The PDK used here is ASAP7 with modified .lib files: the timing, capacitance and power values were changed, while the .lef, .gds and wire RC files are unchanged. All results below are for the modified .lib, and differ from what the original PDK gives.

### src/rtl/scan_pkg.sv
// Shared types and helpers for the scan select generator feeding a 3-to-8 decoder.
package scan_pkg;

    localparam int NCH   = 8;
    localparam int SEL_W = 3;

    typedef logic [SEL_W-1:0] sel_t;

    typedef enum logic {
        IDLE = 1'b0,
        SCAN = 1'b1
    } state_t;

    // True when some enabled channel lies strictly above sel; false means the next step wraps.
    function automatic logic has_above(input logic [NCH-1:0] mask, input sel_t sel);
        logic [NCH-1:0] upper;
        upper = mask & ~((NCH'(2) << sel) - NCH'(1));
        return |upper;
    endfunction

endpackage

### src/rtl/scan_next_ch.sv
// Finds the next enabled channel strictly above cur, wrapping to the lowest one if none.
module scan_next_ch
    import scan_pkg::*;
(
    input  logic [NCH-1:0] ch_mask,
    input  sel_t           cur,
    output sel_t           nxt,
    output logic           wrap,
    output logic           any
);

    // NOTE: every always_comb output gets a default first so no path can infer a latch.
    always_comb begin
        logic found;
        nxt   = '0;
        wrap  = 1'b1;
        any   = |ch_mask;
        found = 1'b0;
        // Offsets 1..NCH walk the mask rotated to start just above cur; first hit wins.
        for (int k = 1; k <= NCH; k++) begin
            sel_t idx;
            idx = cur + k[SEL_W-1:0];
            if (!found && ch_mask[idx]) begin
                found = 1'b1;
                nxt   = idx;
                wrap  = (idx <= cur);
            end
        end
    end

endmodule

### src/rtl/scan_sel_gen.sv
// Sequential channel select generator: masked ascending scan with programmable dwell.
module scan_sel_gen
    import scan_pkg::*;
#(
    parameter int DW_W = 8
) (
    input  logic            clk,
    input  logic            rst,
    input  logic            en,
    input  logic            oneshot,
    input  logic [NCH-1:0]  ch_mask,
    input  logic [DW_W-1:0] dwell,
    output logic            i2,
    output logic            i1,
    output logic            i0,
    output logic            sel_valid,
    output logic            frame_done,
    output logic            busy
);

    state_t          state;
    sel_t            sel_q;
    logic [DW_W-1:0] cnt;
    logic            os_lat;

    sel_t            nxt_sel;
    logic            nxt_wrap;
    logic            nxt_any;
    sel_t            first_sel;
    logic            first_wrap_unused;
    logic            first_any;
    logic [DW_W-1:0] dw_load;

    scan_next_ch u_next (
        .ch_mask (ch_mask),
        .cur     (sel_q),
        .nxt     (nxt_sel),
        .wrap    (nxt_wrap),
        .any     (nxt_any)
    );

    // Searching above channel 7 always wraps, which yields the lowest enabled channel.
    scan_next_ch u_first (
        .ch_mask (ch_mask),
        .cur     (sel_t'(NCH - 1)),
        .nxt     (first_sel),
        .wrap    (first_wrap_unused),
        .any     (first_any)
    );

    assign dw_load     = (dwell == '0) ? '0 : dwell - DW_W'(1);
    assign {i2, i1, i0} = sel_q;

    // frame_done is registered, so it is set on the edge that enters the final dwell cycle.
    // NOTE: sequential state uses non-blocking assignments only, so every register sees pre-edge values.
    always_ff @(posedge clk or posedge rst) begin
        if (rst) begin
            state      <= IDLE;
            sel_q      <= '0;
            cnt        <= '0;
            os_lat     <= 1'b0;
            sel_valid  <= 1'b0;
            frame_done <= 1'b0;
            busy       <= 1'b0;
        end else begin
            frame_done <= 1'b0;
            case (state)
                IDLE: begin
                    if (en && first_any) begin
                        state      <= SCAN;
                        sel_q      <= first_sel;
                        cnt        <= dw_load;
                        os_lat     <= oneshot;
                        sel_valid  <= 1'b1;
                        busy       <= 1'b1;
                        frame_done <= (dw_load == '0) && !has_above(ch_mask, first_sel);
                    end
                end
                SCAN: begin
                    if (!en || (cnt == '0 && (!nxt_any || (nxt_wrap && os_lat)))) begin
                        state     <= IDLE;
                        sel_q     <= '0;
                        cnt       <= '0;
                        sel_valid <= 1'b0;
                        busy      <= 1'b0;
                    end else if (cnt != '0) begin
                        cnt        <= cnt - DW_W'(1);
                        frame_done <= (cnt == DW_W'(1)) && !has_above(ch_mask, sel_q);
                    end else begin
                        sel_q      <= nxt_sel;
                        cnt        <= dw_load;
                        frame_done <= (dw_load == '0) && !has_above(ch_mask, nxt_sel);
                        if (nxt_wrap) begin
                            os_lat <= oneshot;
                        end
                    end
                end
                default: state <= IDLE;
            endcase
        end
    end

endmodule

### config.mk
export PLATFORM = asap7
export DESIGN_NAME = scan_sel_gen
export DESIGN_NICKNAME = d
export VERILOG_FILES = /design/src/rtl/scan_pkg.sv /design/src/rtl/scan_next_ch.sv /design/src/rtl/scan_sel_gen.sv
export SDC_FILE = /design/constraint.sdc
export NUM_CORES = 1
export LEC_CHECK = 0
export ABC_CLOCK_PERIOD_IN_PS = 1832
export BUFFER_PORTS_ARGS = -buffer_cell BUFx3_ASAP7_75t_R
export CAP_MARGIN = 20
export CORE_MARGIN = 1.5
export CORE_UTILIZATION = 35
export CORNER = WC
export DETAILED_ROUTE_END_ITERATION = 10
export SLEW_MARGIN = 20
export SYNTH_ARGS = -nofsm -noshare
export SYNTH_HDL_FRONTEND = slang
export SYNTH_SLANG_ARGS = --single-unit
export TNS_END_PERCENT = 30
export WC_NLDM_LIB_FILES = /design/modified/asap7sc7p5t_AO_RVT_SS_nldm_211120.lib /design/modified/asap7sc7p5t_INVBUF_RVT_SS_nldm_220122.lib /design/modified/asap7sc7p5t_OA_RVT_SS_nldm_211120.lib /design/modified/asap7sc7p5t_SIMPLE_RVT_SS_nldm_211120.lib /design/modified/asap7sc7p5t_SEQ_RVT_SS_nldm_220123.lib
### constraint.sdc
# times in ps, capacitances in fF
create_clock -name clk -period 1832 [get_ports clk]
set_input_delay 91.6 -clock clk [delete_from_list [all_inputs] [get_ports clk]]
set_output_delay 91.6 -clock clk [all_outputs]
set_load 5 [all_outputs]
### asap7_excerpts/config.mk
# From asap7/config.mk (excerpt)
# A value set with ?= is a default, which the design's own settings replace.
export DONT_USE_CELLS          = *x1p*_ASAP7* *xp*_ASAP7*
export DONT_USE_CELLS          += SDF* ICG*
export IO_PLACER_H             ?= M4
export IO_PLACER_V             ?= M5
export PLACE_DENSITY ?= 0.60
export MIN_ROUTING_LAYER       ?= M2
export MIN_CLK_ROUTING_LAYER   ?= M4
export MAX_ROUTING_LAYER       ?= M7
### asap7_excerpts/tech.lef
# From asap7/lef/asap7_tech_1x_201209.lef (excerpt)
LAYER M2
  TYPE ROUTING ;
  DIRECTION HORIZONTAL ;
  WIDTH 0.018 ;
  PITCH 0.045 0.036 ;
END M2
LAYER M3
  TYPE ROUTING ;
  DIRECTION VERTICAL ;
  PITCH 0.036 ;
  WIDTH 0.018 ;
END M3
LAYER M4
  TYPE ROUTING ;
  DIRECTION HORIZONTAL ;
  PITCH 0.048 ;
  WIDTH 0.024 ;
END M4
LAYER M5
  TYPE ROUTING ;
  DIRECTION VERTICAL ;
  PITCH 0.048 ;
  WIDTH 0.024 ;
END M5
LAYER M6
  TYPE ROUTING ;
  DIRECTION HORIZONTAL ;
  PITCH 0.064 ;
  WIDTH 0.032 ;
END M6
LAYER M7
  TYPE ROUTING ;
  DIRECTION VERTICAL ;
  PITCH 0.064 ;
  WIDTH 0.032 ;
  TYPE ROUTING ;
  DIRECTION VERTICAL ;
END M7
# From asap7/lef/asap7sc7p5t_28_R_1x_220121a.lef (excerpt)
SITE asap7sc7p5t
  CLASS CORE ;
  SIZE 0.054 BY 0.270 ;
END asap7sc7p5t
### asap7_excerpts/setRC.tcl
# From asap7/setRC.tcl (excerpt)
# Resistance in kohm and capacitance in fF, per um of wire. Final timing uses extracted values instead.
set_layer_rc -layer M2 -resistance 4.62311E-02 -capacitance 1.84542E-01
set_layer_rc -layer M3 -resistance 3.63251E-02 -capacitance 1.53955E-01
set_layer_rc -layer M4 -resistance 2.03083E-02 -capacitance 1.89434E-01
set_layer_rc -layer M5 -resistance 1.93005E-02 -capacitance 1.71593E-01
set_layer_rc -layer M6 -resistance 1.18619E-02 -capacitance 1.76146E-01
set_layer_rc -layer M7 -resistance 1.25311E-02 -capacitance 1.47030E-01
set_wire_rc -signal -resistance 3.23151E-02 -capacitance 1.73323E-01
set_wire_rc -clock -resistance 5.13971E-02 -capacitance 1.44549E-01
### asap7_excerpts/modified/cells.lib
/* modified .lib (not the original values) */
/* Excerpt of the modified library that the flow read. It holds, for a selection of cell families,
   the type with the most instances after synthesis of run 1. Some cells of the worst setup path
   after synthesis of run 1 are included. Delay tables are given for some arcs of that path, cut to
   the rows and columns near its slews and loads. The other tables are samples, cut to their first
   index points. Units and nominal conditions, the same in each file, are given once. Other cells,
   attributes and tables are omitted. */
/* /design/modified/asap7sc7p5t_AO_RVT_SS_nldm_211120.lib (modified) */
library (asap7sc7p5t_AO_RVT_SS_nldm_211120) {
  delay_model : table_lookup;
  capacitive_load_unit (1,ff);
  leakage_power_unit : "1pW";
  time_unit : "1ps";
  voltage_unit : "1V";
  nom_voltage : 0.63;
  lu_table_template (delay_template_7x7_x1) {
    variable_1 : input_net_transition;
    variable_2 : total_output_net_capacitance;
  }
  cell (AO21x1_ASAP7_75t_R) {
    area : 0.08748;
    leakage_power () {
      value : 2297.62;
    }
    pin (Y) {
      direction : output;
      function : "(A1 * A2) + (B)";
      timing () {
        related_pin : "A1";
        timing_sense : positive_unate;
        timing_type : combinational;
        cell_rise (delay_template_7x7_x1) {
          index_1 ("5, 10, 20");
          index_2 ("0.72, 1.44, 2.88");
          values ( \
            "17.6619, 21.4202, 28.3445", \
            "18.5657, 22.3263, 29.2496", \
            "20.3138, 24.0498, 30.9754" \
          );
        }
      }
    }
    pin (A1) {
      direction : input;
      capacitance : 0.586537;
    }
    pin (A2) {
      direction : input;
      capacitance : 0.602207;
    }
    pin (B) {
      direction : input;
      capacitance : 0.603221;
    }
  }
}
/* /design/modified/asap7sc7p5t_INVBUF_RVT_SS_nldm_220122.lib (modified) */
library (asap7sc7p5t_INVBUF_RVT_SS_nldm_211120) {
  lu_table_template (delay_template_7x7_x1) {
    variable_1 : input_net_transition;
    variable_2 : total_output_net_capacitance;
  }
  cell (BUFx6f_ASAP7_75t_R) {
    area : 0.1458;
    leakage_power () {
      value : 10579.9;
    }
    pin (Y) {
      direction : output;
      function : "A";
    }
    pin (A) {
      direction : input;
      capacitance : 1.30951;
    }
  }
  cell (BUFx8_ASAP7_75t_R) {
    area : 0.17496;
    pin (Y) {
      direction : output;
      function : "A";
      timing () {
        related_pin : "A";
        timing_sense : positive_unate;
        timing_type : combinational;
        cell_fall (delay_template_7x7_x1) {
          index_1 ("20, 40, 80, 160");
          index_2 ("5.76, 11.52");
          values ( \
            "36.3342, 40.9824", \
            "42.7449, 47.3361", \
            "54.344, 59.0342", \
            "70.7951, 75.9413" \
          );
        }
      }
    }
    pin (A) {
      direction : input;
      capacitance : 0.931087;
    }
  }
  cell (INVx1_ASAP7_75t_R) {
    area : 0.04374;
    leakage_power () {
      value : 1188.03;
    }
    pin (Y) {
      direction : output;
      function : "!A";
      timing () {
        related_pin : "A";
        timing_sense : negative_unate;
        timing_type : combinational;
        cell_rise (delay_template_7x7_x1) {
          index_1 ("5, 10, 20");
          index_2 ("0.72, 1.44, 2.88");
          values ( \
            "6.65714, 9.79761, 15.9987", \
            "7.84269, 11.0048, 17.213", \
            "10.1907, 13.4193, 19.6415" \
          );
        }
      }
    }
    pin (A) {
      direction : input;
      capacitance : 0.763971;
    }
  }
}
/* /design/modified/asap7sc7p5t_OA_RVT_SS_nldm_211120.lib (modified) */
library (asap7sc7p5t_OA_RVT_SS_nldm_211120) {
  lu_table_template (delay_template_7x7_x1) {
    variable_1 : input_net_transition;
    variable_2 : total_output_net_capacitance;
  }
  power_lut_template (power_template_7x7_x1) {
    variable_1 : input_transition_time;
    variable_2 : total_output_net_capacitance;
  }
  cell (OA21x2_ASAP7_75t_R) {
    area : 0.10206;
    leakage_power () {
      value : 5415.63;
    }
    pin (Y) {
      direction : output;
      function : "(A1 * B) + (A2 * B)";
      internal_power () {
        related_pin : "B";
        when : "(!A1 * A2)";
        rise_power (power_template_7x7_x1) {
          index_1 ("5, 10");
          index_2 ("1.44, 2.88");
          values ( \
            "0.220246, 0.229922", \
            "0.217165, 0.226499" \
          );
        }
      }
    }
    pin (A1) {
      direction : input;
      capacitance : 0.579696;
    }
    pin (A2) {
      direction : input;
      capacitance : 0.613504;
    }
    pin (B) {
      direction : input;
      capacitance : 0.600717;
    }
  }
  cell (OAI21x1_ASAP7_75t_R) {
    area : 0.11664;
    pin (Y) {
      direction : output;
      function : "(!A1 * !A2) + (!B)";
      timing () {
        related_pin : "A2";
        timing_sense : negative_unate;
        timing_type : combinational;
        cell_rise (delay_template_7x7_x1) {
          index_1 ("20, 40, 80");
          index_2 ("0.72, 1.44");
          values ( \
            "19.1021, 23.7937", \
            "23.2462, 28.5518", \
            "28.809, 35.5009" \
          );
        }
      }
    }
    pin (A1) {
      direction : input;
      capacitance : 1.16191;
    }
    pin (A2) {
      direction : input;
      capacitance : 0.988035;
    }
    pin (B) {
      direction : input;
      capacitance : 1.31934;
    }
  }
}
/* /design/modified/asap7sc7p5t_SIMPLE_RVT_SS_nldm_211120.lib (modified) */
library (asap7sc7p5t_SIMPLE_RVT_SS_nldm_211120) {
  lu_table_template (delay_template_7x7_x1) {
    variable_1 : input_net_transition;
    variable_2 : total_output_net_capacitance;
  }
  power_lut_template (power_template_7x7_x1) {
    variable_1 : input_transition_time;
    variable_2 : total_output_net_capacitance;
  }
  cell (AND2x2_ASAP7_75t_R) {
    area : 0.08748;
    leakage_power () {
      value : 5465.47;
    }
    pin (Y) {
      direction : output;
      function : "(A * B)";
    }
    pin (A) {
      direction : input;
      capacitance : 0.451971;
    }
    pin (B) {
      direction : input;
      capacitance : 0.495292;
    }
  }
  cell (AND4x2_ASAP7_75t_R) {
    area : 0.11664;
    pin (Y) {
      direction : output;
      function : "(A * B * C * D)";
      timing () {
        related_pin : "B";
        timing_sense : positive_unate;
        timing_type : combinational;
        cell_fall (delay_template_7x7_x1) {
          index_1 ("10, 20, 40");
          index_2 ("1.44, 2.88, 5.76");
          values ( \
            "16.5771, 19.2914, 23.9824", \
            "18.8465, 21.5457, 26.2419", \
            "23.0127, 25.7416, 30.4539" \
          );
        }
      }
    }
    pin (A) {
      direction : input;
      capacitance : 0.557437;
    }
    pin (B) {
      direction : input;
      capacitance : 0.515246;
    }
    pin (C) {
      direction : input;
      capacitance : 0.511581;
    }
    pin (D) {
      direction : input;
      capacitance : 0.529431;
    }
  }
  cell (NAND2x1_ASAP7_75t_R) {
    area : 0.08748;
    leakage_power () {
      value : 1631.84;
    }
    pin (Y) {
      direction : output;
      function : "(!A) + (!B)";
      timing () {
        related_pin : "A";
        timing_sense : negative_unate;
        timing_type : combinational;
        cell_rise (delay_template_7x7_x1) {
          index_1 ("5, 10");
          index_2 ("0.72, 1.44");
          values ( \
            "8.90676, 11.731", \
            "9.8851, 12.7336" \
          );
        }
      }
    }
    pin (A) {
      direction : input;
      capacitance : 0.980393;
    }
    pin (B) {
      direction : input;
      capacitance : 0.979911;
    }
  }
  cell (NOR3x1_ASAP7_75t_R) {
    area : 0.16038;
    leakage_power () {
      value : 4036.59;
    }
    pin (Y) {
      direction : output;
      function : "(!A * !B * !C)";
      timing () {
        related_pin : "A";
        timing_sense : negative_unate;
        timing_type : combinational;
        cell_rise (delay_template_7x7_x1) {
          index_1 ("5, 10");
          index_2 ("0.72, 1.44, 2.88");
          values ( \
            "11.8119, 15.9049, 23.8638", \
            "12.7177, 16.8551, 24.8571" \
          );
        }
      }
    }
    pin (A) {
      direction : input;
      capacitance : 1.18718;
    }
    pin (B) {
      direction : input;
      capacitance : 1.1508;
    }
    pin (C) {
      direction : input;
      capacitance : 1.10748;
    }
  }
  cell (OR3x1_ASAP7_75t_R) {
    area : 0.08748;
    leakage_power () {
      value : 3040.4;
    }
    pin (Y) {
      direction : output;
      function : "(A) + (B) + (C)";
      timing () {
        related_pin : "B";
        timing_sense : positive_unate;
        timing_type : combinational;
        cell_fall (delay_template_7x7_x1) {
          index_1 ("20, 40");
          index_2 ("0.72, 1.44, 2.88, 5.76");
          values ( \
            "36.0393, 40.4001, 47.5326, 59.784", \
            "39.4777, 43.8501, 50.9522, 63.2165" \
          );
        }
      }
      internal_power () {
        related_pin : "C";
        rise_power (power_template_7x7_x1) {
          index_1 ("5, 10, 20");
          index_2 ("0.72, 1.44, 2.88");
          values ( \
            "0.100797, 0.104413, 0.107265", \
            "0.0987827, 0.102399, 0.105443", \
            "0.0938418, 0.0968859, 0.100095" \
          );
        }
      }
    }
    pin (A) {
      direction : input;
      capacitance : 0.58213;
    }
    pin (B) {
      direction : input;
      capacitance : 0.541557;
    }
    pin (C) {
      direction : input;
      capacitance : 0.542109;
    }
  }
  cell (TIEHIx1_ASAP7_75t_R) {
    area : 0.04374;
    leakage_power () {
      value : 2.17804;
    }
    pin (H) {
      direction : output;
      function : "1";
    }
  }
  cell (XNOR2x2_ASAP7_75t_R) {
    area : 0.16038;
    leakage_power () {
      value : 5674.33;
    }
    pin (Y) {
      direction : output;
      function : "(A * B) + (!A * !B)";
      timing () {
        related_pin : "A";
        timing_sense : positive_unate;
        timing_type : combinational;
        when : "B";
        cell_rise (delay_template_7x7_x1) {
          index_1 ("5, 10");
          index_2 ("1.44, 2.88");
          values ( \
            "32.2259, 38.1732", \
            "33.5633, 39.5127" \
          );
        }
      }
    }
    pin (A) {
      direction : input;
      capacitance : 0.830016;
    }
    pin (B) {
      direction : input;
      capacitance : 0.790088;
    }
  }
}
/* /design/modified/asap7sc7p5t_SEQ_RVT_SS_nldm_220123.lib (modified) */
library (asap7sc7p5t_SEQ_RVT_SS_nldm_220123) {
  lu_table_template (delay_template_7x7) {
    variable_1 : input_net_transition;
    variable_2 : total_output_net_capacitance;
  }
  power_lut_template (passive_power_template_7x1) {
    variable_1 : input_transition_time;
  }
  cell (DFFASRHQNx1_ASAP7_75t_R) {
    area : 0.37908;
    leakage_power () {
      value : 9570.49;
    }
    pin (QN) {
      direction : output;
      function : "IQN";
      timing () {
        related_pin : "CLK";
        timing_sense : non_unate;
        timing_type : rising_edge;
        cell_fall (delay_template_7x7) {
          index_1 ("5, 10");
          index_2 ("1.44, 2.88, 5.76, 11.52");
          values ( \
            "60.9949, 70.6479, 84.6219, 106.835", \
            "62.2551, 71.91, 85.8745, 108.112" \
          );
        }
      }
    }
    pin (CLK) {
      direction : input;
      capacitance : 0.390584;
      internal_power () {
        when : "(!D * !RESETN * !SETN * !QN)";
        rise_power (passive_power_template_7x1) {
          index_1 ("5, 10, 20");
          values ( \
            "0.405432, 0.402429, 0.397673" \
          );
        }
      }
    }
    pin (D) {
      direction : input;
      capacitance : 0.47503;
    }
    pin (RESETN) {
      direction : input;
      capacitance : 0.633622;
    }
    pin (SETN) {
      direction : input;
      capacitance : 0.923769;
    }
    ff (IQN,IQNN) {
      clear : "!SETN";
      clocked_on : "CLK";
      next_state : "!D";
      preset : "!RESETN";
    }
  }
}
The following results are with the modified .lib, not the original.
Word-level counts from Yosys, hierarchy flattened
Cells that the tools add are included.
{"block": "word_totals", "register_bits": 15, "latchBits": 0, "mem_bits_rw": 0, "rom_bits": 0, "output_inout_bits": 6, "word_cells": 180, "n_memories": 0}
{"block": "classes", "addsub": 12, "mul": 0, "n_div": 0, "n_lt_le_gt_ge": 16, "eq_ne": 7, "shift": 3, "n_mux": 77, "n_bitwise": 7, "reduce_logical": 52}
{"op": "3-bit 2-to-1 mux", "count": 15}
{"op": "1-bit 2-to-1 mux", "count": 42}
{"op": "8-bit by 1-bit subtractor with 8-bit output (second input constant)", "count": 5}
{"op": "3-bit by 4-bit < comparator with 1-bit output (second input constant)", "count": 8}
{"op": "8-bit 2-to-1 mux", "count": 4}
{"op": "8-bit OR reduction", "count": 4}
{"op": "8-bit AND", "count": 3}
{"op": "1-bit binary-select mux with 3-bit select", "count": 8}
{"op": "3-bit <= comparator", "count": 8}
{"op": "8-bit logical NOT", "count": 3}
{"op": "8-bit inverter", "count": 3}
{"op": "2-bit by 3-bit << shifter with 8-bit output (first input constant)", "count": 3}
{"op": "1-bit logical AND", "count": 20}
{"op": "1-bit logical NOT", "count": 19}
{"op": "8-bit case mux with 2 select lines", "count": 1}
{"op": "3-bit adder (second input constant)", "count": 4}
{"op": "8-bit by 1-bit equality test with 1-bit output (second input constant)", "count": 1}
{"op": "1-bit case mux with 2 select lines", "count": 4}
{"op": "8-bit nonzero test", "count": 1}
{"op": "3-bit by 2-bit adder with 3-bit output (second input constant)", "count": 2}
{"op": "2-bit != test (second input constant)", "count": 3}
{"op": "3-bit case mux with 2 select lines", "count": 1}
{"op": "2-bit 2-to-1 mux", "count": 2}
{"op": "2-bit by 1-bit != test with 1-bit output (second input constant)", "count": 2}
{"op": "other kinds (6)", "count": 8}

Depth between registers and ports, before layout
Gate-level depths: netlist of run 1.
{"block": "depth", "word_depth": 35, "mapped_depth": 13, "mapped_depth_nobuf": 11}

Hierarchy
A second synthesis of run 1 with hierarchy kept.
{"block": "hier_totals", "cells_unflattened": 415, "hier_area_um2": 46.219}
{"module": "scan_next_ch", "instances": 2, "cells_per_inst": 126, "area_per_inst_um2": 13.020, "seq_area_each_um2": 0.000}
{"module": "scan_sel_gen", "instances": 1, "cells_per_inst": 163, "area_per_inst_um2": 20.179, "seq_area_each_um2": 5.686}

Worst setup path before layout of run 1
OpenSTA, ideal clock, no wires.
{"block": "synth_timing", "path_kind": "reg2reg", "start": "register sel_q[1]", "end": "register frame_done", "setup_ps": 26.4, "arrival_ps": 611.6, "required_ps": 1805.6, "slack_ps": 1194.0, "stages_incl_launch_ff": 13, "path_buffers": 2, "synth_period_minus_slack_ps": 638.0, "path_cell_list": "DFFASRHQNx1 BUFx8 BUFx6f OA211x2 OR3x1 AND4x2 OA211x2 OR4x1 OA31x2 OA211x2 OA211x2 OA33x2 OAI21x1"}
{"block": "synth_between", "elab_chain_len": 35}
{"element": "start: declaration", "line_no": "scan_sel_gen.sv:22", "text": "sel_t sel_q;"}
{"element": "start signal: assignment", "line_no": "scan_sel_gen.sv:71", "text": "sel_q <= first_sel;"}
{"element": "start signal: assignment", "line_no": "scan_sel_gen.sv:90", "text": "sel_q <= nxt_sel;"}
{"element": "3-bit by 1-bit adder with 3-bit output", "line_no": "scan_next_ch.sv:22", "text": "idx = cur + k[SEL_W-1:0];"}
{"element": "1-bit binary-select mux with 3-bit select", "line_no": "scan_next_ch.sv:23", "text": "if (!found && ch_mask[idx]) begin"}
{"element": "1-bit 2-to-1 mux (not written as such)", "line_no": "scan_next_ch.sv:23"}
{"element": "1-bit 2-to-1 mux", "line_no": "scan_next_ch.sv:23"}
{"element": "1-bit logical NOT", "line_no": "scan_next_ch.sv:23"}
{"element": "1-bit logical AND", "line_no": "scan_next_ch.sv:23"}
{"element": "1-bit 2-to-1 mux", "line_no": "scan_next_ch.sv:23"}
{"element": "1-bit logical NOT", "line_no": "scan_next_ch.sv:23"}
{"element": "[19 not listed]"}
{"element": "8-bit inverter", "line_no": "scan_pkg.sv:17", "text": "upper = mask & ~((NCH'(2) << sel) - NCH'(1));"}
{"element": "8-bit AND", "line_no": "scan_pkg.sv:17"}
{"element": "8-bit OR reduction", "line_no": "scan_pkg.sv:18", "text": "return |upper;"}
{"element": "1-bit logical NOT", "line_no": "scan_sel_gen.sv:92", "text": "frame_done <= (dw_load == '0) && !has_above(ch_mask, nxt_sel);"}
{"element": "1-bit logical AND", "line_no": "scan_sel_gen.sv:92"}
{"element": "1-bit 2-to-1 mux", "line_no": "scan_sel_gen.sv:86", "text": "end else if (cnt != '0) begin"}
{"element": "1-bit 2-to-1 mux *", "line_no": "scan_sel_gen.sv:80", "text": "if (!en || (cnt == '0 && (!nxt_any || (nxt_wrap && os_lat)))) begin"}
{"element": "1-bit case mux with 2 select lines *", "line_no": "scan_sel_gen.sv:67", "text": "case (state)"}
{"element": "end signal: assignment", "line_no": "scan_sel_gen.sv:76", "text": "frame_done <= (dw_load == '0) && !has_above(ch_mask, first_sel);"}
{"element": "end signal: assignment", "line_no": "scan_sel_gen.sv:88", "text": "frame_done <= (cnt == DW_W'(1)) && !has_above(ch_mask, sel_q);"}
{"element": "end signal: assignment", "line_no": "scan_sel_gen.sv:92"}
{"element": "end: declaration", "line_no": "scan_sel_gen.sv:17", "text": "output logic frame_done,"}
Mark *: on every way between the ends. The rest lies on a longest branch, timed or not. The select of a mux whose other input is x is not followed.
A chain may end at the register's enable or synchronous reset.

Worst setup path after layout of run 1
Ends and elaborated chain as after synthesis.

Use of the excerpt's cells after synthesis of run 1
{"lib_cell": "INVx1", "count": 31, "area_um2": 1.356}
{"lib_cell": "OA21x2", "count": 29, "area_um2": 2.960}
{"lib_cell": "OR3x1", "count": 27, "area_um2": 2.362}
{"lib_cell": "AO21x1", "count": 25, "area_um2": 2.187}
{"lib_cell": "NAND2x1", "count": 20, "area_um2": 1.750}
{"lib_cell": "DFFASRHQNx1", "count": 15, "area_um2": 5.686}
{"lib_cell": "AND2x2", "count": 11, "area_um2": 0.962}
{"lib_cell": "NOR3x1", "count": 9, "area_um2": 1.443}
{"lib_cell": "XNOR2x2", "count": 8, "area_um2": 1.283}
{"lib_cell": "OAI21x1", "count": 8, "area_um2": 0.933}
{"lib_cell": "AND4x2", "count": 5, "area_um2": 0.583}
{"lib_cell": "BUFx6f", "count": 3, "area_um2": 0.437}
{"lib_cell": "BUFx8", "count": 2, "area_um2": 0.350}
{"lib_cell": "TIEHIx1", "count": 1, "area_um2": 0.044}
{"lib_cell": "other types (28)", "count": 98, "area_um2": 11.722}
{"lib_cell": "all cells", "count": 292, "area_um2": 34.059}

Worst setup path after synthesis of run 1, arc by arc
OpenSTA, ideal clock, no wires.
{"block": "synth_path_start", "path_kind": "reg2reg", "launch_clk_at_ps": 0.0}
{"lib_cell": "DFFASRHQNx1", "arc": "CLK->QN", "edges": "rise->fall", "input_slew_ps": 0.0, "fanout": 6, "output_load_fF": 5.59, "arc_delay_ps": 82.5}
{"lib_cell": "BUFx8", "arc": "A->Y", "edges": "fall->fall", "input_slew_ps": 58.1, "fanout": 10, "output_load_fF": 7.52, "arc_delay_ps": 49.4}
{"lib_cell": "BUFx6f", "arc": "A->Y", "edges": "fall->fall", "input_slew_ps": 20.1, "fanout": 10, "output_load_fF": 6.46, "arc_delay_ps": 28.0}
{"lib_cell": "OA211x2", "arc": "A1->Y", "edges": "fall->fall", "input_slew_ps": 15.5, "fanout": 4, "output_load_fF": 2.81, "arc_delay_ps": 57.6}
{"lib_cell": "OR3x1", "arc": "B->Y", "edges": "fall->fall", "input_slew_ps": 31.9, "fanout": 3, "output_load_fF": 1.98, "arc_delay_ps": 45.1}
{"lib_cell": "AND4x2", "arc": "B->Y", "edges": "fall->fall", "input_slew_ps": 24.7, "fanout": 3, "output_load_fF": 1.90, "arc_delay_ps": 20.7}
{"lib_cell": "OA211x2", "arc": "B->Y", "edges": "fall->fall", "input_slew_ps": 9.9, "fanout": 1, "output_load_fF": 0.54, "arc_delay_ps": 50.9}
{"lib_cell": "OR4x1", "arc": "C->Y", "edges": "fall->fall", "input_slew_ps": 20.1, "fanout": 1, "output_load_fF": 0.52, "arc_delay_ps": 45.0}
{"lib_cell": "OA31x2", "arc": "B1->Y", "edges": "fall->fall", "input_slew_ps": 16.0, "fanout": 6, "output_load_fF": 3.71, "arc_delay_ps": 53.8}
{"lib_cell": "OA211x2", "arc": "A2->Y", "edges": "fall->fall", "input_slew_ps": 31.9, "fanout": 1, "output_load_fF": 0.54, "arc_delay_ps": 52.6}
{"lib_cell": "OA211x2", "arc": "A2->Y", "edges": "fall->fall", "input_slew_ps": 20.1, "fanout": 1, "output_load_fF": 0.61, "arc_delay_ps": 49.5}
{"lib_cell": "OA33x2", "arc": "B3->Y", "edges": "fall->fall", "input_slew_ps": 20.5, "fanout": 1, "output_load_fF": 0.99, "arc_delay_ps": 58.0}
{"lib_cell": "OAI21x1", "arc": "A2->Y", "edges": "fall->rise", "input_slew_ps": 24.6, "fanout": 1, "output_load_fF": 0.48, "arc_delay_ps": 18.4}
{"block": "synth_capture", "arrival_ps": 611.6, "required_ps": 1805.6, "slack_ps": 1194.0}

The following results are with the modified .lib, not the original.
==> metrics.cfg, run 1 <==
[sta]
hold_violations = 0
rsz0062_at_grt = false
setup_viol = 0
tightestPinTransition_ps = 179.1
final.setup.tns_ps = 0
maxSlewViolCount = 0
setup_ws_ps = 1108
clock_skew_ps = 5.351
fin_crit_sh_pct = 39.50
relSlewSlack_pct = 44.03
fmax_mhz = 1382
min_period_ps = 723.7

[clock_network]
cts_tree = built
clk_pin_slew_worst_paths_ps = 35
cts_buffer_depth = 2
cts_root_buf = BUFx2
h-tree-depth = 1
cts_inserted_buffers = 3
clock_latency_ps = 54
clock_sinks = 15
cts_resized = 0
cts_setup_buffers = 0
cts_hold_buffers = 0

[pwr]
p_leak_nw = 747.9
peakVddDrop_uv = 1277
p_per_area_nw_per_um2 = 3677

[finish]
antenna_cells = 0
n_fill_cell = 509
finalNonFillerCells = 398
drive_gt1_share_pct = 42.94
area_delta_synth_final_pct = 11.39
nNetsFinal = 347

[route]
drtAntennaViolNets = 0
dr.pass1.iters = 3
viasPerCell = 7.168
dr.first_iter.drc_count = 67
routedWlPerCell_um = 1.882
finalWirelength_um = 749
vias = 2853
drc = 0

[placement]
portBuffers = 25
dpl.cell_count = 394
dp_hpwl_um = 611.1
dp_slack_ps = 1112
gp_congestion = 0.5349

[worst_setup_path]
cp-end-kind = flop
critical_path_class = reg2reg
max_stage_delay_ps = 92
r2r_setup_slack_ps = 1108
crit_fanout = 33
cp-start-kind = flop
cp.required_ps = 1864
worstPathCellList = BUFx2, OR2x4, XNOR2x2, OR3x1, AND4x2, OA211x2, OR4x1, OA31x2, OA211x2, OA211x2, OA33x2, OAI21x1
worstPathArrival_ps = 756
crit_slowest_cell = BUFx2
cpMostUsedCell = OA211x2

[hold_path]
hp-class = in2async

[global_route]
overflow = 0
grt_pass1_vias = 2599
grt_max_degree = 34
grt_first_pass_wirelength_um = 1224
grt_use_total_pct = 5.452

[synthesis]
ys_ff_latch = 15
ys_types = 42
avgSynthCellArea_um2 = 0.1166
synthCells = 292
syn_area_um2 = 34.06
yosysSeqAreaShare_pct = 16.70
ys_warn_count = 1

[die]
dieWidth_um = 12.86
top_level_ports = 26
start_util_pct = 35.65
die_h_um = 12.86
rows = 36
coreArea_um2 = 95.53
dieArea_um2 = 165.5

[job]
maxCapViolCount = 0

[status]
status = complete, no violations

==> registers in the layout, indices dropped and copies added (netlist names) <==
name,count
os_lat,1
cnt,8
busy,1
frame_done,1
sel_q,3
state,1
==> per-layer routing <==
metal  routed length [µm]  GRT usage [%]
M2                    319          13.37
M3                    369          10.98
M4                     40         0.6256
M5                     20          1.312
M6                      0              0
M7                      0              0
==> metrics by stage <==
stage	hold slack, ps	utilization, %	total power [mW]	area, µm²
5_1_grt	71.60	39.71	0.1437	37.94
3_3_place_gp	87.15	39.41	0.1344	37.65
3_5_place_dp	86.77	39.41	0.1348	37.65
2_1_floorplan	80.66	-	0.1314	34.67
4_1_cts	68.96	39.71	0.1394	37.94
6_report	68.64	39.71	0.1395	37.94
==> area by class of cell <==
class | count | area (µm²) | share of cell area (%)
Sequential cell | 15 | 5.686 | 14.99
Tap cell | 72 | 2.100 | 5.534
Tie cell | 15 | 0.6561 | 1.729
Inverter | 33 | 1.487 | 3.920
Clock buffer | 4 | 0.2916 | 0.7686
Multi-Input combinational cell | 233 | 25.46 | 67.10
Timing Repair Buffer | 26 | 2.260 | 5.957
==> worst max-delay path, delay by kind of cell, from the launching register on <==
| family | cells | cell delay [ps] |
|---|---|---|
| flops | 1 | 57 |
| compound gates | 6 | 304 |
| buf+inv | 1 | 92 |
| xor+xnor | 1 | 60 |
| simple gates | 4 | 188 |
==> power breakdown <==
group / internal [mW] / leakage [nW] / switching [mW]
Clock: 0.00221 / 7.05 / 0.00225
Sequential: 0.0173 / 83.2 / 0.00367
Combinational: 0.0684 / 658 / 0.0449
Total: 0.0879 / 748 / 0.0509
==> cell usage after synthesis, drive strengths merged <==
cell / count / share of area, %
OR3: 27 / 6.9
OR4: 5 / 1.6
AND3: 6 / 1.5
BUF: 10 / 4.1
OR5: 2 / 0.68
DFFASRHQN: 15 / 17
XOR2: 2 / 0.94
OA33: 1 / 0.43
AO22: 3 / 1.2
TIEHI: 1 / 0.13
NOR2: 6 / 1.5
AO21: 25 / 6.4
AO32: 2 / 0.68
AO221: 2 / 0.90
XNOR2: 8 / 3.8
AND4: 8 / 2.6
NAND3: 1 / 0.47
NAND2: 21 / 5.6
OA31: 3 / 1.9
AOI211: 2 / 1.0
AOI21: 5 / 1.7
OAI21: 8 / 2.7
AOI22: 2 / 0.86
INV: 33 / 4.4
NOR3: 9 / 4.2
AO31: 1 / 0.68
OA22: 5 / 2.1
OR2: 11 / 3.1
AND2: 11 / 2.8
OA21: 29 / 8.7
OA211: 28 / 9.6
==> path summary, 6_finish.rpt <==
check	startpoint	cells past startpoint	endpoint
worst max-delay path	sel_q[1]	12	frame_done
worst min-delay path	rst	2	busy
worst max register to register	sel_q[1]	12	frame_done
worst min register to register	busy	2	busy
max in group asynchronous	rst	2	cnt[1]
min in group clk	oneshot	2	os_lat
==> cells by family after synthesis <==
kind of cell	synth area share, %
buf+inv	8.433
simple gates	31.08
flops	16.70
xor+xnor	4.709
compound gates	38.96
other cells	0.1284
==> layout by cell type (no fill, tap or decap), drive strengths merged, types with 8 or more instances in the layout <==
cell type / instances
DFFASRHQN: 15
AO21: 25
NOR3: 9
INV: 33
TIEHI: 15
OAI21: 8
OR3: 27
OR2: 11
BUF: 30
NAND2: 21
OA211: 28
OA21: 29
AND2: 11
XNOR2: 8
AND4: 8
(Power assumes the default switching activity.)
==> run 2, diff against run 1 <==
Settings changed: ABC_CLOCK_PERIOD_IN_PS 1832 to 579.
Clock period 1832 ps to 579 ps, I/O delays scaled along.
The following results are with the modified .lib, not the original.
==> run 2 against run 1 <==
  * The run now ends with setup timing unresolved
  * Clock power grew to 3.7 times the previous value
  * Via count is 7.7% higher
  * Clock skew is 0.66 ps lower
  * First-iteration DRC count is 13% lower
  * Sequential cell count stayed put
  * Sequential power grew to 3.0 times the previous value
  * Total power grew to 3.8 times the previous value
  * Worst setup slack worse by 1100 ps
  * Core utilization is 4.2 points higher
  * Largest cell class unchanged
==> metrics.cfg, run 2 (synthesis results as in run 1) <==
[die]
dieArea_um2 = 165.5  ; unchanged
dieWidth_um = 12.86  ; unchanged
start_util_pct = 35.65  ; unchanged
die_h_um = 12.86  ; unchanged
coreArea_um2 = 95.53  ; unchanged
top_level_ports = 26  ; unchanged
rows = 36  ; unchanged

[clock_network]
clock_latency_ps = 56  ; was 54 ps
cts_buffer_depth = 2  ; unchanged
h-tree-depth = 1  ; unchanged
cts_hold_buffers = 0  ; unchanged
clk_pin_slew_worst_paths_ps = 37  ; was 35 ps
cts_tree = built  ; unchanged
cts_root_buf = BUFx2  ; unchanged
clock_sinks = 15  ; unchanged
cts_inserted_buffers = 3  ; unchanged

[route]
dr.first_iter.drc_count = 58  ; was 67
vias = 3072  ; was 2853
dr.pass1.iters = 4  ; was 3
routedWlPerCell_um = 1.761  ; was 1.882 µm
drtAntennaViolNets = 0  ; unchanged
drc = 0  ; unchanged
finalWirelength_um = 782  ; was 749 µm
viasPerCell = 6.919  ; was 7.168

[global_route]
overflow = 0  ; unchanged
grt_first_pass_wirelength_um = 1271  ; was 1224 µm
grt_use_total_pct = 5.705  ; was 5.452%
grt_pass1_vias = 2722  ; was 2599
grt_max_degree = 22  ; was 34

[pwr]
peakVddDrop_uv = 5285  ; was 1277 µV
p_per_area_nw_per_um2 = 12500  ; was 3677 nW/µm²
p_leak_nw = 869.3  ; was 747.9 nW

[worst_setup_path]
ff2ff_path_depth = 12  ; unchanged
worstPathArrival_ps = 652  ; was 756 ps
cp-end-kind = flop  ; unchanged
r2r_setup_slack_ps = -37  ; was 1108 ps
regToRegEndpoint = frame_done  ; unchanged
critical_path_class = reg2reg  ; unchanged
crit_fanout = 21  ; was 33
cp-start-kind = flop  ; unchanged
cp.required_ps = 614  ; was 1864 ps
crit_slowest_cell = DFFASRHQNx1  ; was BUFx2
reg2reg_from = sel_q[1]  ; unchanged
worstPathCellList = BUFx6f, NAND2x1, OA211x2, NOR3x1, OR4x2, OA211x2, OR4x1, OA31x2, OA211x2, OA211x2, OA33x2, OAI21x1  ; was BUFx2, OR2x4, XNOR2x2, OR3x1, AND4x2, OA211x2, OR4x1, OA31x2, OA211x2, OA211x2, OA33x2, OAI21x1
max_stage_delay_ps = 73  ; was 92 ps
cpMostUsedCell = OA211x2  ; unchanged

[sta]
rsz0062_at_grt = true  ; was false
maxSlewViolCount = 0  ; unchanged
final.setup.tns_ps = -37.46  ; was 0 ps
min_period_ps = 616.5  ; was 723.7 ps
setup_ws_ps = -37.46  ; was 1108 ps
relSlewSlack_pct = 57.08  ; was 44.03%
setup_viol = 1  ; was 0
fin_crit_sh_pct = 106.5  ; was 39.50%
clock_skew_ps = 4.689  ; was 5.351 ps
tightestPinTransition_ps = 137.3  ; was 179.1 ps
hold_violations = 0  ; unchanged
fmax_mhz = 1622  ; was 1382 MHz

[placement]
dp_hpwl_um = 648.2  ; was 611.1 µm
portBuffers = 25  ; unchanged
gp_congestion = 0.5641  ; was 0.5349
placed_area_um2 = 40.87  ; was 37.65 µm²

[finish]
drive_gt1_share_pct = 51.08  ; was 42.94%
final-seq-area_um2 = 5.686  ; unchanged
n_fill_cell = 512  ; was 509
regMostFlops = cnt  ; unchanged
area_delta_synth_final_pct = 23.24  ; was 11.39%
largest_reg_flops = 8  ; unchanged
nNetsFinal = 393  ; was 347
top_regs = cnt: 8 flops, sel_q: 3 flops  ; unchanged
utilization_pct = 43.94  ; was 39.71%
antenna_cells = 0  ; unchanged
final_common_cell = BUFx2  ; was INVx1
multi_input_area_um2 = 25.65  ; was 25.46 µm²
design_area_um2 = 41.98  ; was 37.94 µm²
mostFrequentLayoutCells = BUFx2, INVx1, BUFx3, OA21x2, OA211x2  ; was INVx1, OA21x2, OA211x2, OR3x1

[hold_path]
hp-class = in2async  ; unchanged

[status]
violations = setup timing
status = finished, violations left  ; was complete, no violations

[job]
maxCapViolCount = 0  ; unchanged

## run 2: cell count changes in the layout (fill, tap and decap cells not counted)
cell     previous run  this run
AND4x1              3         2
NAND2x1            20        18
NAND2x2             1         3
BUFx4f              0         1
BUFx2               5        40
INVx1              31        30
INVx2               1         2
OR2x4               3         2
AND4x2              5         6
BUFx3              25        30
OR2x6               0         1
BUFx6f              0         5
## run 2: cell type report
class                      count  share of cell area (%)
clock buffer                   4                  0.7989
multi-input combinational    233                   61.10
tap                           72                   5.002
timing repair buffer          72                   14.41
sequential                    15                   13.55
inverter                      33                   3.578
tie                           15                   1.563
## run 2: through the flow
stage	hold WS (ps)	total power, mW	setup slack [ps]	std cells
6_report	3.805	0.5247	-37.46	444
5_1_grt	5.762	0.5407	-47.51	444
4_1_cts	4.332	0.5229	-33.24	444
3_5_place_dp	71.04	0.4949	-39.93	434
3_3_place_gp	71.00	0.4945	-33.45	434
2_1_floorplan	40.96	0.4146	-57.75	306
## run 2: how the worst max path moves through the flow
| stage | start | end | slack [ps] | cells past startpoint |
|---|---|---|---|---|
| 2_1_floorplan | sel_q[1] | frame_done | -58 | 13 |
| 3_3_place_gp | sel_q[0] | frame_done | -33 | 11 |
| 3_5_place_dp | sel_q[1] | frame_done | -40 | 12 |
| 4_1_cts | sel_q[0] | frame_done | -33 | 11 |
| 5_1_grt | sel_q[1] | frame_done | -48 | 12 |
| 6_report | sel_q[1] | frame_done | -37 | 12 |
## run 2: timing repair
item | 4_1_cts | 5_1_grt
gates resized for setup | 9 | 2
setup buffers | 6 | 0
endpoints found under the setup margin | 1 | 5
pin swaps | 18 | 2
## run 2: report_power, final
part / internal [mW] / switching, mW / total [mW]
sequential: 0.0547 / 0.00794 / 0.0627
clock: 0.00846 / 0.00800 / 0.0165
combinational: 0.282 / 0.163 / 0.446
total: 0.345 / 0.179 / 0.525
## run 2: routing by layer
layer | part of all wire (%) | vias to the layer above | routed length (µm) | GRT usage [%]
M1 | - | 1222 | - | -
M2 | 41 | 1688 | 320 | 13.40
M3 | 50 | 139 | 388 | 11.78
M4 | 6.5 | 23 | 51 | 0.9384
M5 | 2.6 | 0 | 20 | 1.361
M6 | 0 | 0 | 0 | 0
M7 | 0 | - | 0 | 0
## run 2: worst max-delay path: cells and delay by family (launching register included)
| family | cells | cell delay (ps) |
|---|---|---|
| flops | 1 | 73 |
| simple gates | 4 | 148 |
| buf+inv | 1 | 41 |
| compound gates | 7 | 331 |
==> run 3, diff against run 2 <==
Settings changed: CORE_UTILIZATION 35 to 55, PLACE_DENSITY set to 0.8.
The following results are with the modified .lib, not the original.
==> run 3 against run 2 <==
  * The run still ends with setup timing unresolved
  * First-iteration DRC count is 34% higher
  * Register-to-register slack worse by 4 ps
  * Die area is 29% lower
  * Global-route usage is 1.9 points higher
  * Largest cell class unchanged
==> metrics.cfg, run 3 (synthesis results as in run 1) <==
[status]
status = finished, violations left  ; unchanged
violations = setup timing  ; unchanged

[worst_setup_path]
crit_buf_inv = 1  ; unchanged
worstPathArrival_ps = 653  ; was 652 ps
cp-end-kind = flop  ; unchanged
cp.required_ps = 611  ; was 614 ps
crit_start = sel_q[1]  ; unchanged
reg2reg_from = sel_q[1]  ; unchanged
critical_path_class = reg2reg  ; unchanged
crit_slowest_cell = DFFASRHQNx1  ; unchanged
max_stage_delay_ps = 86  ; was 73 ps
cpMostUsedCell = OA211x2  ; unchanged
critPathTopFamily = compound AO/OA/AOI/OAI gates  ; unchanged
worstPathCellList = BUFx6f, NAND2x1, OA211x2, NOR3x1, OR4x2, OA211x2, OR4x1, OA31x2, OA211x2, OA211x2, OA33x2, OAI21x1  ; unchanged
crit_fanout = 7  ; was 21
cp-start-kind = flop  ; unchanged

[global_route]
overflow = 0  ; unchanged
grt_use_total_pct = 7.622  ; was 5.705%
grt_pass1_vias = 2620  ; was 2722
grt_max_degree = 16  ; was 22
grt_first_pass_wirelength_um = 1235  ; was 1271 µm

[sta]
final.setup.tns_ps = -41.93  ; was -37.46 ps
setup_ws_ps = -41.93  ; was -37.46 ps
rsz0062_at_grt = true  ; unchanged
min_period_ps = 620.9  ; was 616.5 ps
clock_skew_ps = 4.280  ; was 4.689 ps
fmax_mhz = 1610  ; was 1622 MHz
fin_crit_sh_pct = 107.2  ; was 106.5%
tightestPinTransition_ps = 133.9  ; was 137.3 ps
relSlewSlack_pct = 58.17  ; was 57.08%
whs_ps = 5.374  ; was 3.805 ps
hold_violations = 0  ; unchanged
setup_viol = 1  ; unchanged
maxSlewViolCount = 0  ; unchanged

[finish]
n_fill_cell = 327  ; was 512
largest_reg_flops = 8  ; unchanged
regMostFlops = cnt  ; unchanged
design_area_um2 = 40.75  ; was 41.98 µm²
mostFrequentLayoutCells = BUFx2, BUFx3, INVx1, OA21x2, OA211x2  ; was BUFx2, INVx1, BUFx3, OA21x2, OA211x2
antenna_cells = 0  ; unchanged
multi_input_area_um2 = 25.46  ; was 25.65 µm²
final-seq-area_um2 = 5.686  ; unchanged
drive_gt1_share_pct = 49.59  ; was 51.08%
top_regs = cnt: 8 flops, sel_q: 3 flops  ; unchanged
nNetsFinal = 388  ; was 393
final_common_cell = BUFx2  ; unchanged
area_delta_synth_final_pct = 19.65  ; was 23.24%

[route]
wl_m2_um = 300  ; was 320 µm
drtAntennaViolNets = 0  ; unchanged
drc = 0  ; unchanged
finalWirelength_um = 764  ; was 782 µm
viasPerCell = 7.348  ; was 6.919
vias = 3108  ; was 3072
wl_m3_um = 351  ; was 388 µm
routedWlPerCell_um = 1.806  ; was 1.761 µm
dr.first_iter.drc_count = 78  ; was 58
dr.pass1.iters = 3  ; was 4
wl_m4_um = 97  ; was 51 µm

[pwr]
fin_total_pwr_mw = 0.5114  ; was 0.5247 mW
peakVddDrop_uv = 3167  ; was 5285 µV
p_per_area_nw_per_um2 = 12550  ; was 12500 nW/µm²
p_leak_nw = 842.8  ; was 869.3 nW

[clock_network]
clk_pin_slew_worst_paths_ps = 35  ; was 37 ps
clock_sinks = 15  ; unchanged
h-tree-depth = 1  ; unchanged
cts_hold_buffers = 0  ; unchanged
cts_inserted_buffers = 3  ; unchanged
cts_tree = built  ; unchanged
cts_root_buf = BUFx2  ; unchanged
cts_buffer_depth = 2  ; unchanged
clock_latency_ps = 55  ; was 56 ps

[die]
rows = 28  ; was 36
die_h_um = 10.87  ; was 12.86 µm
dieArea_um2 = 118.1  ; was 165.5 µm²
top_level_ports = 26  ; unchanged
coreArea_um2 = 59.19  ; was 95.53 µm²
dieWidth_um = 10.87  ; was 12.86 µm
start_util_pct = 57.54  ; was 35.65%

[placement]
placed_area_um2 = 40.07  ; was 40.87 µm²
gp_congestion = 0.5655  ; was 0.5641
portBuffers = 25  ; unchanged
dp_slack_ps = -38.77  ; was -39.93 ps
dp_hpwl_um = 620  ; was 648.2 µm

[hold_path]
hp-class = in2async  ; unchanged

[job]
maxCapViolCount = 0  ; unchanged

run 3: where the power goes:
group / internal [mW] / switching, mW
Clock: 0.00846 / 0.00784
Sequential: 0.0547 / 0.00861
Combinational: 0.271 / 0.160
run 3: metrics by stage:
step | utilization (%) | instances
floorplan | - | 306
global placement | 67.68 | 415
CTS | 68.72 | 422
detailed placement | 67.68 | 415
global route | 68.84 | 423
finish | 68.84 | 423
run 3: cell type report:
type / instances / share of cell area, %
multi-input cells: 233 / 62.47
clock buffers: 4 / 0.8229
tie cells: 15 / 1.610
repair buffers: 67 / 13.45
well taps: 56 / 4.007
inverters: 33 / 3.685
flip-flops and latches: 15 / 13.95
run 3: path summary, 6_finish.rpt:
check	to	slack (ps)	cells past startpoint
worst max register to register	frame_done	-42	12
max in group asynchronous	sel_q[0]	548	2
worst min-delay path	cnt[4]	5	2
worst max-delay path	frame_done	-42	12
worst min register to register	cnt[3]	86	2
min in group clk	os_lat	7	2
run 3: metal layers:
layer / up-vias / global-route usage [%] / part of all wire (%)
M7: - / 0 / 0
M6: 0 / 0 / 0
M5: 0 / 1.407 / 1.8
M4: 15 / 1.729 / 13
M3: 212 / 14.21 / 46
M2: 1669 / 19.50 / 39
M1: 1212 / - / -
run 3: what timing repair did:
action,in CTS,in global routing
endpoints found under the hold margin,0,0
gates cloned,2,0
pin swaps,5,1
gates resized for setup,4,0
setup endpoints to repair,1,1
setup buffers,1,1
